This run uses the IHP SG13G2 PDK with a modified .lib file. The gates' delay, capacitance and power values were changed, so the results differ from those of the original IHP SG13G2. The other PDK files (.lef, .gds, wire RC) are unchanged.

$ cat src/rtl/trior_weak0_resolver_pkg.sv
// Shared constants and types for the trior/weak0 bus resolver.
package trior_pkg;

  localparam int unsigned CNT_W = 16;
  localparam logic [CNT_W-1:0] CNT_MAX = 16'hFFFF;

  typedef enum logic {
    WEAK0  = 1'b0,
    STRONG = 1'b1
  } strength_t;

  function automatic logic [CNT_W-1:0] sat_inc(input logic [CNT_W-1:0] v);
    return (v == CNT_MAX) ? v : v + CNT_W'(1);
  endfunction

endpackage

$ cat src/rtl/trior_weak0_resolver_if.sv
// Driver-side and consumer-side signals of the trior resolver.
interface trior_weak0_resolver_if #(
  parameter int unsigned NUM_DRV = 4,
  parameter int unsigned WIDTH   = 8
);
  import trior_pkg::*;

  logic                     in_valid;
  logic [NUM_DRV*WIDTH-1:0] drv_en;
  logic [NUM_DRV*WIDTH-1:0] drv_val;
  logic                     cnt_clr;
  logic                     out_valid;
  logic [WIDTH-1:0]         bus_q;
  logic [WIDTH-1:0]         strong_q;
  logic [WIDTH-1:0]         contention_q;
  logic [WIDTH-1:0]         contention_sticky;
  logic [CNT_W-1:0]         contention_cnt;

  modport master (
    output in_valid, drv_en, drv_val, cnt_clr,
    input  out_valid, bus_q, strong_q, contention_q, contention_sticky, contention_cnt
  );

  modport slave (
    input  in_valid, drv_en, drv_val, cnt_clr,
    output out_valid, bus_q, strong_q, contention_q, contention_sticky, contention_cnt
  );

endinterface

$ cat src/rtl/trior_weak0_resolver_bit_resolve.sv
// Single-bit trior resolution across all drivers; undriven bits fall to weak 0.
module trior_bit_resolve
  import trior_pkg::*;
#(
  parameter int unsigned NUM_DRV = 4
) (
  input  logic [NUM_DRV-1:0] i_en,
  input  logic [NUM_DRV-1:0] i_val,
  output logic               o_one,
  output logic               o_zero,
  output logic               o_value,
  output strength_t          o_strong,
  output logic               o_contention
);

  assign o_one        = |(i_en & i_val);
  assign o_zero       = |(i_en & ~i_val);
  // A driven 1 always wins; otherwise the bit is 0, driven or pulled.
  assign o_value      = o_one;
  assign o_strong     = (o_one | o_zero) ? STRONG : WEAK0;
  assign o_contention = o_one & o_zero;

endmodule

$ cat src/rtl/trior_weak0_resolver.sv
// Registered trior/weak0 resolver with per-bit contention flags, sticky bits and a
// saturating contention-cycle counter.
module trior_weak0_resolver
  import trior_pkg::*;
#(
  parameter int unsigned NUM_DRV = 4,
  parameter int unsigned WIDTH   = 8
) (
  input logic                    clk,
  input logic                    rst,
  trior_weak0_resolver_if.slave  bus
);

  logic [WIDTH-1:0] w_one;
  logic [WIDTH-1:0] w_zero;
  logic [WIDTH-1:0] w_value;
  logic [WIDTH-1:0] w_strong;
  logic [WIDTH-1:0] w_cont;
  logic             w_any_cont;

  for (genvar b = 0; b < WIDTH; b++) begin : g_bit
    logic [NUM_DRV-1:0] w_en;
    logic [NUM_DRV-1:0] w_val;
    strength_t          w_str;

    // Gather bit b of every driver's slice.
    for (genvar d = 0; d < NUM_DRV; d++) begin : g_drv
      assign w_en[d]  = bus.drv_en[d*WIDTH+b];
      assign w_val[d] = bus.drv_val[d*WIDTH+b];
    end

    trior_bit_resolve #(
      .NUM_DRV(NUM_DRV)
    ) u_resolve (
      .i_en        (w_en),
      .i_val       (w_val),
      .o_one       (w_one[b]),
      .o_zero      (w_zero[b]),
      .o_value     (w_value[b]),
      .o_strong    (w_str),
      .o_contention(w_cont[b])
    );

    assign w_strong[b] = (w_str == STRONG);
  end

  assign w_any_cont = |(w_one & w_zero);

  logic             r_out_valid;
  logic [WIDTH-1:0] r_bus;
  logic [WIDTH-1:0] r_strong;
  logic [WIDTH-1:0] r_cont;
  logic [WIDTH-1:0] r_sticky;
  logic [CNT_W-1:0] r_cnt;
  logic [WIDTH-1:0] w_sticky_d;
  logic [CNT_W-1:0] w_cnt_d;

  // A clear restarts accumulation from whatever the same-cycle sample contributes.
  always_comb begin
    w_sticky_d = r_sticky;
    w_cnt_d    = r_cnt;
    if (bus.cnt_clr) begin
      w_sticky_d = bus.in_valid ? w_cont : '0;
      w_cnt_d    = (bus.in_valid && w_any_cont) ? CNT_W'(1) : '0;
    end else if (bus.in_valid) begin
      w_sticky_d = r_sticky | w_cont;
      if (w_any_cont) begin
        w_cnt_d = sat_inc(r_cnt);
      end
    end
  end

  always_ff @(posedge clk) begin
    if (rst) begin
      r_out_valid <= 1'b0;
      r_bus       <= '0;
      r_strong    <= '0;
      r_cont      <= '0;
      r_sticky    <= '0;
      r_cnt       <= '0;
    end else begin
      r_out_valid <= bus.in_valid;
      if (bus.in_valid) begin
        r_bus    <= w_value;
        r_strong <= w_strong;
        r_cont   <= w_cont;
      end
      r_sticky <= w_sticky_d;
      r_cnt    <= w_cnt_d;
    end
  end

  assign bus.out_valid         = r_out_valid;
  assign bus.bus_q             = r_bus;
  assign bus.strong_q          = r_strong;
  assign bus.contention_q      = r_cont;
  assign bus.contention_sticky = r_sticky;
  assign bus.contention_cnt    = r_cnt;

endmodule

$ cat src/flat_wrapper.sv
// flat-port wrapper written by rule: the top's interface ports become plain ports
module trior_weak0_resolver_flat import trior_pkg::*;
#(
  parameter int unsigned NUM_DRV = 4,
  parameter int unsigned WIDTH   = 8
)
  (clk, rst, bus_in_valid, bus_drv_en, bus_drv_val, bus_cnt_clr, bus_out_valid, bus_bus_q, bus_strong_q, bus_contention_q, bus_contention_sticky, bus_contention_cnt);
  trior_weak0_resolver_if #(.NUM_DRV(NUM_DRV), .WIDTH(WIDTH)) bus_i ();
  input logic clk;
  input logic rst;
  input wire logic [$bits(bus_i.in_valid)-1:0] bus_in_valid;
  input wire logic [$bits(bus_i.drv_en)-1:0] bus_drv_en;
  input wire logic [$bits(bus_i.drv_val)-1:0] bus_drv_val;
  input wire logic [$bits(bus_i.cnt_clr)-1:0] bus_cnt_clr;
  output wire logic [$bits(bus_i.out_valid)-1:0] bus_out_valid;
  output wire logic [$bits(bus_i.bus_q)-1:0] bus_bus_q;
  output wire logic [$bits(bus_i.strong_q)-1:0] bus_strong_q;
  output wire logic [$bits(bus_i.contention_q)-1:0] bus_contention_q;
  output wire logic [$bits(bus_i.contention_sticky)-1:0] bus_contention_sticky;
  output wire logic [$bits(bus_i.contention_cnt)-1:0] bus_contention_cnt;
  assign bus_i.in_valid = bus_in_valid;
  assign bus_i.drv_en = bus_drv_en;
  assign bus_i.drv_val = bus_drv_val;
  assign bus_i.cnt_clr = bus_cnt_clr;
  assign bus_out_valid = bus_i.out_valid;
  assign bus_bus_q = bus_i.bus_q;
  assign bus_strong_q = bus_i.strong_q;
  assign bus_contention_q = bus_i.contention_q;
  assign bus_contention_sticky = bus_i.contention_sticky;
  assign bus_contention_cnt = bus_i.contention_cnt;
  trior_weak0_resolver #(.NUM_DRV(NUM_DRV), .WIDTH(WIDTH)) u_core (.clk(clk), .rst(rst), .bus(bus_i));
endmodule
$ cat config.mk
export PLATFORM = ihp-sg13g2
export DESIGN_NAME = trior_weak0_resolver_flat
export DESIGN_NICKNAME = d
export VERILOG_FILES = /design/src/rtl/trior_weak0_resolver_pkg.sv /design/src/rtl/trior_weak0_resolver_if.sv /design/src/rtl/trior_weak0_resolver_bit_resolve.sv /design/src/rtl/trior_weak0_resolver.sv /design/src/flat_wrapper.sv
export SDC_FILE = /design/constraint.sdc
export NUM_CORES = 1
export LEC_CHECK = 0
export ABC_AREA = 1
export BUFFER_PORTS_ARGS = -buffer_cell sg13g2_buf_4
export CORE_MARGIN = 20
export CORE_UTILIZATION = 35
export DETAILED_ROUTE_END_ITERATION = 16
export LIB_FILES = /design/modified/sg13g2_stdcell_typ_1p20V_25C.lib
export PLACE_DENSITY = 0.6
export RECOVER_POWER = 50
export SYNTH_ARGS = -nofsm -noshare
export SYNTH_HDL_FRONTEND = slang
export SYNTH_HIERARCHICAL = 1
export SYNTH_SLANG_ARGS = --single-unit
$ cat constraint.sdc
create_clock -name clk -period 3.2 [get_ports clk]
set_input_delay 0.32 -clock clk [delete_from_list [all_inputs] [get_ports clk]]
set_output_delay 0.32 -clock clk [all_outputs]
set_load 0.01 [all_outputs]
$ cat ihp-sg13g2_excerpts/config.mk
# Excerpt of ihp-sg13g2/config.mk
# A value set with ?= is a default, which the design's own settings replace.
export DONT_USE_CELLS += \
sg13g2_lgcp_1 \
sg13g2_sighold \
sg13g2_slgcp_1 \
sg13g2_dfrbp_2
export IO_PLACER_V ?= Metal2
export IO_PLACER_H ?= Metal3
export MIN_ROUTING_LAYER    ?= Metal2
export MAX_ROUTING_LAYER    ?= Metal5
$ cat ihp-sg13g2_excerpts/tech.lef
# Excerpt of ihp-sg13g2/lef/sg13g2_tech.lef
LAYER Metal2
  TYPE ROUTING ;
  DIRECTION VERTICAL ;
  PITCH 0.48 ;
  WIDTH 0.20 ;
END Metal2
LAYER Metal3
  TYPE ROUTING ;
  DIRECTION HORIZONTAL ;
  PITCH 0.42 ;
  WIDTH 0.20 ;
END Metal3
LAYER Metal4
  TYPE ROUTING ;
  DIRECTION VERTICAL ;
  PITCH 0.48 ;
  WIDTH 0.20 ;
END Metal4
LAYER Metal5
  TYPE ROUTING ;
  DIRECTION HORIZONTAL ;
  PITCH 0.42 ;
  WIDTH 0.20 ;
END Metal5
# Excerpt of ihp-sg13g2/lef/sg13g2_stdcell.lef
SITE CoreSite
  CLASS CORE ;
  SIZE 0.48 BY 3.78 ;
END CoreSite
$ cat ihp-sg13g2_excerpts/setRC.tcl
# Excerpt of ihp-sg13g2/setRC.tcl
# kohm/um and pF/um, for estimates until the routed wires are extracted.
set_layer_rc -layer Metal2 -resistance 2.53519E-03 -capacitance 1.69121E-04
set_layer_rc -layer Metal3 -resistance 1.54329E-03 -capacitance 1.82832E-04
set_layer_rc -layer Metal4 -resistance 6.31424E-04 -capacitance 1.66454E-04
set_layer_rc -layer Metal5 -resistance 6.84051E-04 -capacitance 8.57431E-05
set_wire_rc -signal -resistance 2.07259E-03 -capacitance 1.73072E-04
set_wire_rc -clock -resistance 2.48603E-03 -capacitance 1.44812E-04
$ cat ihp-sg13g2_excerpts/modified/cells.lib
/* modified .lib (not the original values) */
/* An excerpt, not the whole library; the values are the modified ones that the flow read. Cells:
   for some kinds of gate, the type with the most total area after synthesis. It also covers part of
   the worst setup path after synthesis. Delay tables are given for some arcs of that path, cut to
   the rows and columns near its slews and loads. Further tables are examples, with their first few
   index points only. Other cells, attributes and tables are omitted. */
/* /design/modified/sg13g2_stdcell_typ_1p20V_25C.lib (modified) */
library (sg13g2_stdcell_typ_1p20V_25C) {
  delay_model : table_lookup;
  capacitive_load_unit (1,pf);
  leakage_power_unit : "1pW";
  time_unit : "1ns";
  voltage_unit : "1V";
  input_threshold_pct_fall : 50;
  input_threshold_pct_rise : 50;
  nom_voltage : 1.2;
  output_threshold_pct_fall : 50;
  output_threshold_pct_rise : 50;
  slew_lower_threshold_pct_fall : 20;
  slew_lower_threshold_pct_rise : 20;
  slew_upper_threshold_pct_fall : 80;
  slew_upper_threshold_pct_rise : 80;
  power_lut_template (POWER_7x7ds1) {
    variable_1 : input_transition_time;
    variable_2 : total_output_net_capacitance;
  }
  lu_table_template (TIMING_DELAY_7x7ds1) {
    variable_1 : input_net_transition;
    variable_2 : total_output_net_capacitance;
  }
  power_lut_template (passive_POWER_7x1ds1) {
    variable_1 : input_transition_time;
  }
  cell (sg13g2_a21oi_1) {
    area : 9.072;
    cell_leakage_power : 195.756;
    pin (Y) {
      direction : "output";
      function : "!((A1*A2)+B1)";
      max_capacitance : 0.3;
      timing () {
        related_pin : "A1";
        timing_sense : negative_unate;
        timing_type : combinational;
        cell_rise (TIMING_DELAY_7x7ds1) {
          index_1 ("0.0186, 0.0966, 0.174");
          index_2 ("0.001, 0.0234");
          values ( \
            "0.0520703, 0.19836", \
            "0.0806391, 0.23439", \
            "0.0962776, 0.264682" \
          );
        }
      }
    }
    pin (A1) {
      direction : "input";
      capacitance : 0.00349615;
      rise_capacitance : 0.00346367;
      fall_capacitance : 0.00352863;
    }
    pin (A2) {
      direction : "input";
      capacitance : 0.00353741;
      rise_capacitance : 0.00359115;
      fall_capacitance : 0.00348367;
    }
    pin (B1) {
      direction : "input";
      capacitance : 0.00333882;
      rise_capacitance : 0.00342061;
      fall_capacitance : 0.00325704;
    }
  }
  cell (sg13g2_and3_1) {
    area : 12.7008;
    cell_leakage_power : 236.126;
    pin (X) {
      direction : "output";
      function : "(A*B*C)";
      max_capacitance : 0.3;
      timing () {
        related_pin : "A";
        timing_sense : positive_unate;
        timing_type : combinational;
        cell_rise (TIMING_DELAY_7x7ds1) {
          index_1 ("0.0186, 0.0966");
          index_2 ("0.001, 0.0234, 0.039");
          values ( \
            "0.0719203, 0.132406, 0.167577", \
            "0.09736, 0.158254, 0.193655" \
          );
        }
      }
    }
    pin (A) {
      direction : "input";
      capacitance : 0.00268786;
      rise_capacitance : 0.00268032;
      fall_capacitance : 0.0026954;
    }
    pin (B) {
      direction : "input";
      capacitance : 0.00266527;
      rise_capacitance : 0.00270992;
      fall_capacitance : 0.00262063;
    }
    pin (C) {
      direction : "input";
      capacitance : 0.00267383;
      rise_capacitance : 0.00273121;
      fall_capacitance : 0.00261645;
    }
  }
  cell (sg13g2_buf_1) {
    area : 7.2576;
    cell_leakage_power : 182.023;
    pin (X) {
      direction : "output";
      function : "A";
      max_capacitance : 0.3;
      timing () {
        related_pin : "A";
        timing_sense : positive_unate;
        timing_type : combinational;
        cell_rise (TIMING_DELAY_7x7ds1) {
          index_1 ("0.0186, 0.0966, 0.174");
          index_2 ("0.001, 0.0234");
          values ( \
            "0.0357846, 0.0830268", \
            "0.0597415, 0.107444", \
            "0.0747274, 0.122961" \
          );
        }
      }
    }
    pin (A) {
      direction : "input";
      capacitance : 0.0026708;
      rise_capacitance : 0.00270542;
      fall_capacitance : 0.00263618;
    }
  }
  cell (sg13g2_dfrbpq_1) {
    area : 48.9888;
    cell_leakage_power : 602.409;
    pin (Q) {
      direction : "output";
      function : "IQ";
      max_capacitance : 0.3;
      timing () {
        related_pin : "CLK";
        timing_sense : non_unate;
        timing_type : rising_edge;
        cell_rise (TIMING_DELAY_7x7ds1) {
          index_1 ("0.0186, 0.0966, 0.174");
          index_2 ("0.001, 0.0234");
          values ( \
            "0.12036, 0.170598", \
            "0.14929, 0.199971", \
            "0.169055, 0.219643" \
          );
        }
      }
    }
    pin (CLK) {
      direction : "input";
      capacitance : 0.0034621;
      rise_capacitance : 0.00371169;
      fall_capacitance : 0.00317091;
      internal_power () {
        rise_power (passive_POWER_7x1ds1) {
          index_1 ("0.0186, 0.0966");
          values ( \
            "0.0118201, 0.0114067" \
          );
        }
      }
    }
    pin (D) {
      direction : "input";
      capacitance : 0.00177452;
      rise_capacitance : 0.00176191;
      fall_capacitance : 0.00178715;
    }
    pin (RESET_B) {
      direction : "input";
      capacitance : 0.00635832;
      rise_capacitance : 0.00637074;
      fall_capacitance : 0.00634798;
    }
    ff (IQ,IQN) {
      clear : "RESET_B'";
      clocked_on : "CLK";
      next_state : "D";
    }
  }
  cell (sg13g2_inv_1) {
    area : 5.4432;
    cell_leakage_power : 73.7137;
    pin (Y) {
      direction : "output";
      function : "!(A)";
      max_capacitance : 0.3;
      timing () {
        related_pin : "A";
        timing_sense : negative_unate;
        timing_type : combinational;
        cell_fall (TIMING_DELAY_7x7ds1) {
          index_1 ("0.0186, 0.0966, 0.174, 0.3294, 0.6408");
          index_2 ("0.001, 0.0234, 0.039");
          values ( \
            "0.0153105, 0.0555541, 0.0820882", \
            "0.0305568, 0.0907445, 0.119721", \
            "0.0388132, 0.116959, 0.151052", \
            "0.0492554, 0.156187, 0.200168", \
            "0.0635761, 0.214131, 0.273723" \
          );
        }
      }
    }
    pin (A) {
      direction : "input";
      capacitance : 0.00335492;
      rise_capacitance : 0.00341546;
      fall_capacitance : 0.00329438;
    }
  }
  cell (sg13g2_nand2_1) {
    area : 7.2576;
    cell_leakage_power : 137.305;
    pin (Y) {
      direction : "output";
      function : "!(A*B)";
      max_capacitance : 0.3;
      internal_power () {
        related_pin : "B";
        rise_power (POWER_7x7ds1) {
          index_1 ("0.0186, 0.0966, 0.174");
          index_2 ("0.001, 0.0234, 0.039");
          values ( \
            "0.00247441, 0.00266157, 0.00263026", \
            "0.0022809, 0.00248889, 0.00249548", \
            "0.00242848, 0.00241066, 0.00245773" \
          );
        }
      }
    }
    pin (A) {
      direction : "input";
      capacitance : 0.00331882;
      rise_capacitance : 0.00336679;
      fall_capacitance : 0.00327085;
    }
    pin (B) {
      direction : "input";
      capacitance : 0.00342484;
      rise_capacitance : 0.00356043;
      fall_capacitance : 0.00328923;
    }
  }
  cell (sg13g2_nand3_1) {
    area : 9.072;
    pin (Y) {
      direction : "output";
      function : "!(A*B*C)";
      max_capacitance : 0.3;
      timing () {
        related_pin : "C";
        timing_sense : negative_unate;
        timing_type : combinational;
        cell_fall (TIMING_DELAY_7x7ds1) {
          index_1 ("0.0186, 0.0966");
          index_2 ("0.001, 0.0234, 0.039");
          values ( \
            "0.0554366, 0.186738, 0.27688", \
            "0.0804061, 0.21705, 0.307675" \
          );
        }
      }
    }
    pin (A) {
      direction : "input";
      capacitance : 0.00331174;
      rise_capacitance : 0.0033531;
      fall_capacitance : 0.00327037;
    }
    pin (B) {
      direction : "input";
      capacitance : 0.00346091;
      rise_capacitance : 0.00358215;
      fall_capacitance : 0.00333968;
    }
    pin (C) {
      direction : "input";
      capacitance : 0.00342605;
      rise_capacitance : 0.00356529;
      fall_capacitance : 0.0032868;
    }
  }
  cell (sg13g2_nor2_2) {
    area : 10.8864;
    cell_leakage_power : 149.275;
    pin (Y) {
      direction : "output";
      function : "!(A+B)";
      max_capacitance : 0.3;
    }
    pin (A) {
      direction : "input";
      capacitance : 0.00684792;
      rise_capacitance : 0.00679397;
      fall_capacitance : 0.00690187;
    }
    pin (B) {
      direction : "input";
      capacitance : 0.0066131;
      rise_capacitance : 0.00678632;
      fall_capacitance : 0.00643986;
    }
  }
  cell (sg13g2_nor2b_2) {
    area : 12.7008;
    pin (Y) {
      direction : "output";
      function : "!(A+!B_N)";
      max_capacitance : 0.6;
      timing () {
        related_pin : "A";
        timing_sense : negative_unate;
        timing_type : combinational;
        cell_rise (TIMING_DELAY_7x7ds1) {
          index_1 ("0.0966, 0.174, 0.3294");
          index_2 ("0.001, 0.0468");
          values ( \
            "0.0590011, 0.232579", \
            "0.0709587, 0.271195", \
            "0.0875741, 0.337714" \
          );
        }
      }
    }
    pin (A) {
      direction : "input";
      capacitance : 0.00669255;
      rise_capacitance : 0.00687702;
      fall_capacitance : 0.00650809;
    }
    pin (B_N) {
      direction : "input";
      capacitance : 0.00316295;
      rise_capacitance : 0.00321552;
      fall_capacitance : 0.00311039;
    }
  }
  cell (sg13g2_o21ai_1) {
    area : 9.072;
    cell_leakage_power : 201.358;
    pin (Y) {
      direction : "output";
      function : "!((A1+A2)*B1)";
      max_capacitance : 0.3;
      timing () {
        related_pin : "A2";
        timing_sense : negative_unate;
        timing_type : combinational;
        cell_rise (TIMING_DELAY_7x7ds1) {
          index_1 ("0.0186, 0.0966");
          index_2 ("0.001, 0.0234, 0.039, 0.0648");
          values ( \
            "0.0350903, 0.129818, 0.194242, 0.300665", \
            "0.0527384, 0.151195, 0.21583, 0.322324" \
          );
        }
      }
      internal_power () {
        related_pin : "B1";
        rise_power (POWER_7x7ds1) {
          index_1 ("0.0186, 0.0966");
          index_2 ("0.001, 0.0234");
          values ( \
            "0.00246838, 0.00321691", \
            "0.00224484, 0.0028729" \
          );
        }
      }
    }
    pin (A1) {
      direction : "input";
      capacitance : 0.00418072;
      rise_capacitance : 0.00429558;
      fall_capacitance : 0.00406586;
    }
    pin (A2) {
      direction : "input";
      capacitance : 0.00414234;
      rise_capacitance : 0.00437415;
      fall_capacitance : 0.00391054;
    }
    pin (B1) {
      direction : "input";
      capacitance : 0.00397994;
      rise_capacitance : 0.00409153;
      fall_capacitance : 0.00386835;
    }
  }
  cell (sg13g2_tiehi) {
    area : 7.2576;
    cell_leakage_power : 83.6152;
    pin (L_HI) {
      direction : "output";
      function : "1";
    }
  }
}
The following results are with the modified .lib, not the original.
# Word-level counts from Yosys, hierarchy flattened

Cells that the tools add are included.

Add/subtract/negate cells: 1
Eq/ne operators: 2
Mux-type cells: 16
Bitwise gates (word level): 42
Reductions and logical operators: 21

Operator list:

| kind                                          | number |
|---|---|
| AND 4 bit                                     | 16 |
| 2-to-1 mux 16 bit                             | 4 |
| OR reduction 4 bit                            | 16 |
| inverter 4 bit                                | 8 |
| 2-to-1 mux 8 bit                              | 3 |
| adder 16 x 1 -> 16 bit, second input constant | 1 |
| equality test 16 bit, second input constant   | 1 |
| 2-to-1 mux 1 bit                              | 9 |
| AND 1 bit                                     | 8 |
| AND 8 bit                                     | 1 |
| OR 1 bit                                      | 8 |
| OR 8 bit                                      | 1 |
| OR reduction 8 bit                            | 1 |
| nonzero test 2 bit                            | 2 |
| AND reduction 3 bit                           | 1 |
| != test 2 bit, second input constant          | 1 |
| logical AND 1 bit                             | 1 |

Flip-flop bits (word level): 49
Output and inout bits: 49

# Longest topological paths before layout

Depth in word-level cells: 8
Depth in mapped cells: 15
Depth with buffers taken out: 15

# By module

The synthesis kept the hierarchy.

By module, submodules not included:

| module               | instances | cells an instance | area an instance (µm²) | sequential area each (µm²) |
|---|---|---|---|---|
| trior_weak0_resolver | 1         | 276               | 4,165.9                | 2,400.5 |
| trior_bit_resolve    | 8         | 24                | 185.1                  | 0.0 |

# Worst setup path after synthesis

Ideal clock, no wire load.

Path kind: register to register
Start point: register u_core.r_cnt[2], in the netlist u_core/bus.contention_cnt[2]
End point: register u_core.r_cnt[12], in the netlist u_core/bus.contention_cnt[12]
Library setup time: 0.089 ns
Arrival: 1.626 ns
Required time: 3.111 ns
Slack: 1.485 ns
Cell stages (with the launch flop): 14
Clock period less this slack: 1.715 ns
Cells stage by stage: dfrbpq_1 -> nand3_1 -> nor2b_2 -> nand4_1 -> nor2b_2 -> nand4_1 -> nor2b_2 -> nand4_1 -> o21ai_1 -> inv_1 -> o21ai_1 -> inv_1 -> o21ai_1 -> inv_1

Longest elaborated chain between the ends: 5
Elaborated cells between the ends (all ways): 8
Those cells by class: 1 x add/sub; 2 x eq/ne; 4 x mux; 1 x reduce/logical

RTL lines:

| what                     | RTL line                       | text |
|---|---|---|
| start: declaration       | trior_weak0_resolver.sv:54     | `logic [CNT_W-1:0] r_cnt;` |
| start signal: assignment | trior_weak0_resolver.sv:89     | `r_cnt <= w_cnt_d;` |
| adder 16 x 1 -> 16 bit   | trior_weak0_resolver_pkg.sv:13 | `return (v == CNT_MAX) ? v : v + CNT_W'(1);` |
| 2-to-1 mux 16 bit        | trior_weak0_resolver_pkg.sv:13 |  |
| 2-to-1 mux 16 bit        | trior_weak0_resolver.sv:67     | `if (w_any_cont) begin` |
| 2-to-1 mux 16 bit        | trior_weak0_resolver.sv:65     | `end else if (bus.in_valid) begin` |
| 2-to-1 mux 16 bit        | trior_weak0_resolver.sv:62     | `if (bus.cnt_clr) begin` |

Several ways; a longest one is shown, not always the timed one. The select of a mux whose other input is x is not followed.
A chain may end at the register's enable or synchronous reset.

# Worst setup path after layout

Start point: register u_core.r_cnt[2], in the netlist u_core/bus.contention_cnt[2]
End point: register u_core.r_cnt[10], in the netlist u_core/bus.contention_cnt[10]

The elaborated chain is that of the path after synthesis.

# The excerpt's cells in the synthesized netlist

Cells by type:

| library cell                 | number | total area (µm²) |
|---|---|---|
| dfrbpq_1                     | 49     | 2,400.5 |
| o21ai_1                      | 90     | 816.5 |
| nand2_1                      | 95     | 689.5 |
| inv_1                        | 107    | 582.4 |
| a21oi_1                      | 22     | 199.6 |
| buf_1                        | 16     | 116.1 |
| nor2_2                       | 8      | 87.1 |
| and3_1                       | 4      | 50.8 |
| nor2b_2                      | 3      | 38.1 |
| nand3_1                      | 3      | 27.2 |
| tiehi                        | 1      | 7.3 |
| types not in the excerpt (7) | 70     | 631.4 |
| total                        | 468    | 5,646.4 |

# Cell delays on the worst setup path before layout

Ideal clock, no wire load.

Path kind: register to register
Clock arrival at the launching flip-flop: 0.0000 ns

Arcs:

| library cell | timing arc | edges      | input transition (ns) | load (pF) | arc delay (ns) |
|---|---|---|---|---|---|
| dfrbpq_1     | CLK->Q     | rise->rise | 0.0000                | 0.0170    | 0.1492 |
| nand3_1      | C->Y       | rise->fall | 0.0604                | 0.0205    | 0.1857 |
| nor2b_2      | A->Y       | fall->rise | 0.1846                | 0.0101    | 0.1124 |
| nand4_1      | A->Y       | rise->fall | 0.0975                | 0.0211    | 0.2431 |
| nor2b_2      | A->Y       | fall->rise | 0.2538                | 0.0067    | 0.1076 |
| nand4_1      | A->Y       | rise->fall | 0.0933                | 0.0125    | 0.1723 |
| nor2b_2      | A->Y       | fall->rise | 0.1710                | 0.0142    | 0.1280 |
| nand4_1      | A->Y       | rise->fall | 0.1132                | 0.0039    | 0.1085 |
| o21ai_1      | A2->Y      | fall->rise | 0.0914                | 0.0296    | 0.1756 |
| inv_1        | A->Y       | rise->fall | 0.1929                | 0.0156    | 0.0935 |
| o21ai_1      | A2->Y      | fall->rise | 0.0671                | 0.0034    | 0.0565 |
| inv_1        | A->Y       | rise->fall | 0.0463                | 0.0039    | 0.0269 |
| o21ai_1      | A2->Y      | fall->rise | 0.0184                | 0.0034    | 0.0453 |
| inv_1        | A->Y       | rise->fall | 0.0439                | 0.0018    | 0.0219 |

Arrival: 1.6264 ns
Required time: 3.1112 ns
Slack: 1.4848 ns

The following results are with the modified .lib, not the original.
==> run metrics <==
Crit Path Max Fanout 8; Detailed Place HPWL 10800 um; grt total ovfl 0; share of cells above drive strength 1 0.218; final setup margin roughly 1.2 ns; Multi-input gate area about 2300 um2; RSZ-0062 raised after global routing no; period utilization 0.638; CORE AREA 15300 um2; Via density between 4 and 5; pwr dens 190 nW/um2; Syn Inst Count 468; area share of the largest cell type after synthesis 0.425; CP startpoint kind flop; IO Pins 117; pin count of the biggest net entering global routing 9; Layout area overhead 34.5%; fmax 0.490 GHz; CTS clk-pin slew, worst paths roughly 0.040 ns; DRT Pass-1 Iters 4; die height between 150 and 200 um; Max Root-Sink Buffers 2; CTS sink count between 40 and 50; syn avg cell area around 12 um2; HP Class reg2reg; Total GRT Usage 0.0624; Slew @ Worst Pin 0.299 ns; via count between 3000 and 4000; Skew-Pair Late Insertion Delay between 0.15 and 0.2 ns; Mapped Area ~5600 um2; Worst VDD drop approximately 0.0020 V; CTS Root Cell buf_4; fin crit period a little over 2 ns; total negative slack 0 ns; Max Cap Viol 0; FF+latch count, synth about 50; CTS buffer count 9; synth top area cells dfrbpq_1 43%, o21ai_1 14%, nand2_1 12%; DR WL Metal4 about 120 um; n_diodes 0; Max Slew Vio Count 0; pins over their fanout limit 0; Worst Path Required 3.28 ns; Die ar. about 28000 um2; Post-CTS Setup Bufs 0; number of global-route vias before repair roughly 3200; nets just over 700; Seq/Total Area, Yosys 0.425; final WL around 13000 um; initial DRC count approximately 100; highest routed metal layer Metal4; status complete, no violations; Metal2 wire length 6720 um; leakage ~740 nW; filler cell count in the final layout roughly 1000; worst hold slack ~0.22 ns; routability cong. about 0.55; area of placed instances roughly 7700 um2; Routed WL per cell 19.4 um; Starting Density 0.368; Worst Skew 0.00252 ns; arrival time of the worst setup path ~2.1 ns; IO Port Bufs 116; Post-synth top cells 107 x inv_1, 95 x nand2_1, 90 x o21ai_1; Fin. Hold Viols 0; post-route cell area between 7000 and 8000 um2; CTS tree done; TAP cells 0; final setup vio count 0; H-tree levels 3; top-count cell post-synth inv_1; post-cts resize count 0; initial antenna violation count 0; unique cell type count in the Yosys netlist 18; Rel. slew slack 0.881; Crit. End Element flop; Final Util 0.496; Rows 32; die width between 150 and 200 um; Reg area 2400 um2; Yosys warnings 12; # DRC 0; Hold Buf Count CTS 0; WS Path Type reg2reg; first-pass GRT wire length roughly 20000 um; cell taking the most area after synthesis dfrbpq_1; Main synth FF type dfrbpq_1; wire length on Metal3 5730 um; pre-CTS WS 1.15 ns; antenna-violating nets left 0
-- per-layer routing --
| metal | global-route usage | up-vias |
|---|---|---|
| Metal4 | 0 | 0 |
| Metal2 | 0.155 | 1286 |
| Metal3 | 0.101 | 19 |
| Metal5 | 0 | - |
| Metal1 | - | 1750 |
-- registers in the layout (all words and copies together), names as in the netlist --
name                          cells
u_core/bus.bus_q                  8
u_core/bus.contention_cnt        16
u_core/bus.contention_q           8
u_core/bus.contention_sticky      8
u_core/bus.out_valid              1
u_core/bus.strong_q               8
-- layout make-up --
| cell class | instances | share of cell area |
|---|---|---|
| multi-input combinational | 269 | 0.307 |
| sequential | 49 | 0.316 |
| inverter | 133 | 0.102 |
| clock inverter | 7 | 0.00502 |
| clock buffer | 9 | 0.0172 |
| timing repair buffer | 130 | 0.206 |
| tie | 49 | 0.0468 |
-- worst max-delay path, cell delays in order, from the launching register on --
cell	delay, ns
dfrbpq_1	0.15
nand3_1	0.20
nor2b_2	0.13
nand4_1	0.29
nor2b_2	0.12
nand4_1	0.21
nor2b_2	0.16
nand4_1	0.13
o21ai_1	0.20
nand2b_2	0.08
inv_2	0.04
buf_1	0.12
nand2_1	0.07
o21ai_1	0.03
inv_1	0.03
-- logic make-up (layout without fill, tap and decap cells) --
family                 Yosys count  after routing  synth area share
and+or+nand+nor                156            156             0.234
AOI/OAI and AO/OA              113            113             0.182
buffers and inverters          149            279             0.157
DFF                             49             49             0.425
other                            1             49           0.00129
-- through the flow --
step	total power (W)	instances
floorplan	0.00109	516
global placement	0.00121	630
detailed placement	0.00121	630
CTS	0.00148	646
global route	0.00150	646
finish	0.00144	646
-- path summary, 6_finish.rpt --
check | start | endpoint | slack (ns) | cells past startpoint
worst max-delay path | u_core/bus.contention_cnt[2] | u_core/bus.contention_cnt[10] | 1.16 | 14
worst max register to register | u_core/bus.contention_cnt[2] | u_core/bus.contention_cnt[10] | 1.16 | 14
worst min-delay path | u_core/bus.contention_sticky[6] | u_core/bus.contention_sticky[6] | 0.22 | 2
worst min register to register | u_core/bus.contention_sticky[6] | u_core/bus.contention_sticky[6] | 0.22 | 2
-- power breakdown --
group | internal [W] | switching [W]
Sequential | 0.000933 | 0.0000140
Combinational | 0.000102 | 0.000131
Clock | 0.000104 | 0.000157
-- placed cells by master, fill, tap and decap left out --
master | Yosys | routed
dfrbpq_1 | 49 | 49
nand3_1 | 3 | 3
nor2_1 | 11 | 14
and3_1 | 4 | 4
nand2b_2 | 1 | 1
tiehi | 1 | 49
buf_1 | 16 | 44
nand4_1 | 5 | 5
buf_4 | 0 | 83
o21ai_1 | 90 | 90
nor2b_1 | 1 | 1
nor2b_2 | 3 | 3
nand2_2 | 25 | 23
a21oi_1 | 22 | 22
nor2_2 | 8 | 5
inv_1 | 107 | 114
nand2_1 | 95 | 97
a21o_1 | 1 | 1
inv_2 | 26 | 26
dlygate4sd2_1 | 0 | 12
Note: power is estimated with default switching activity, not from simulation.
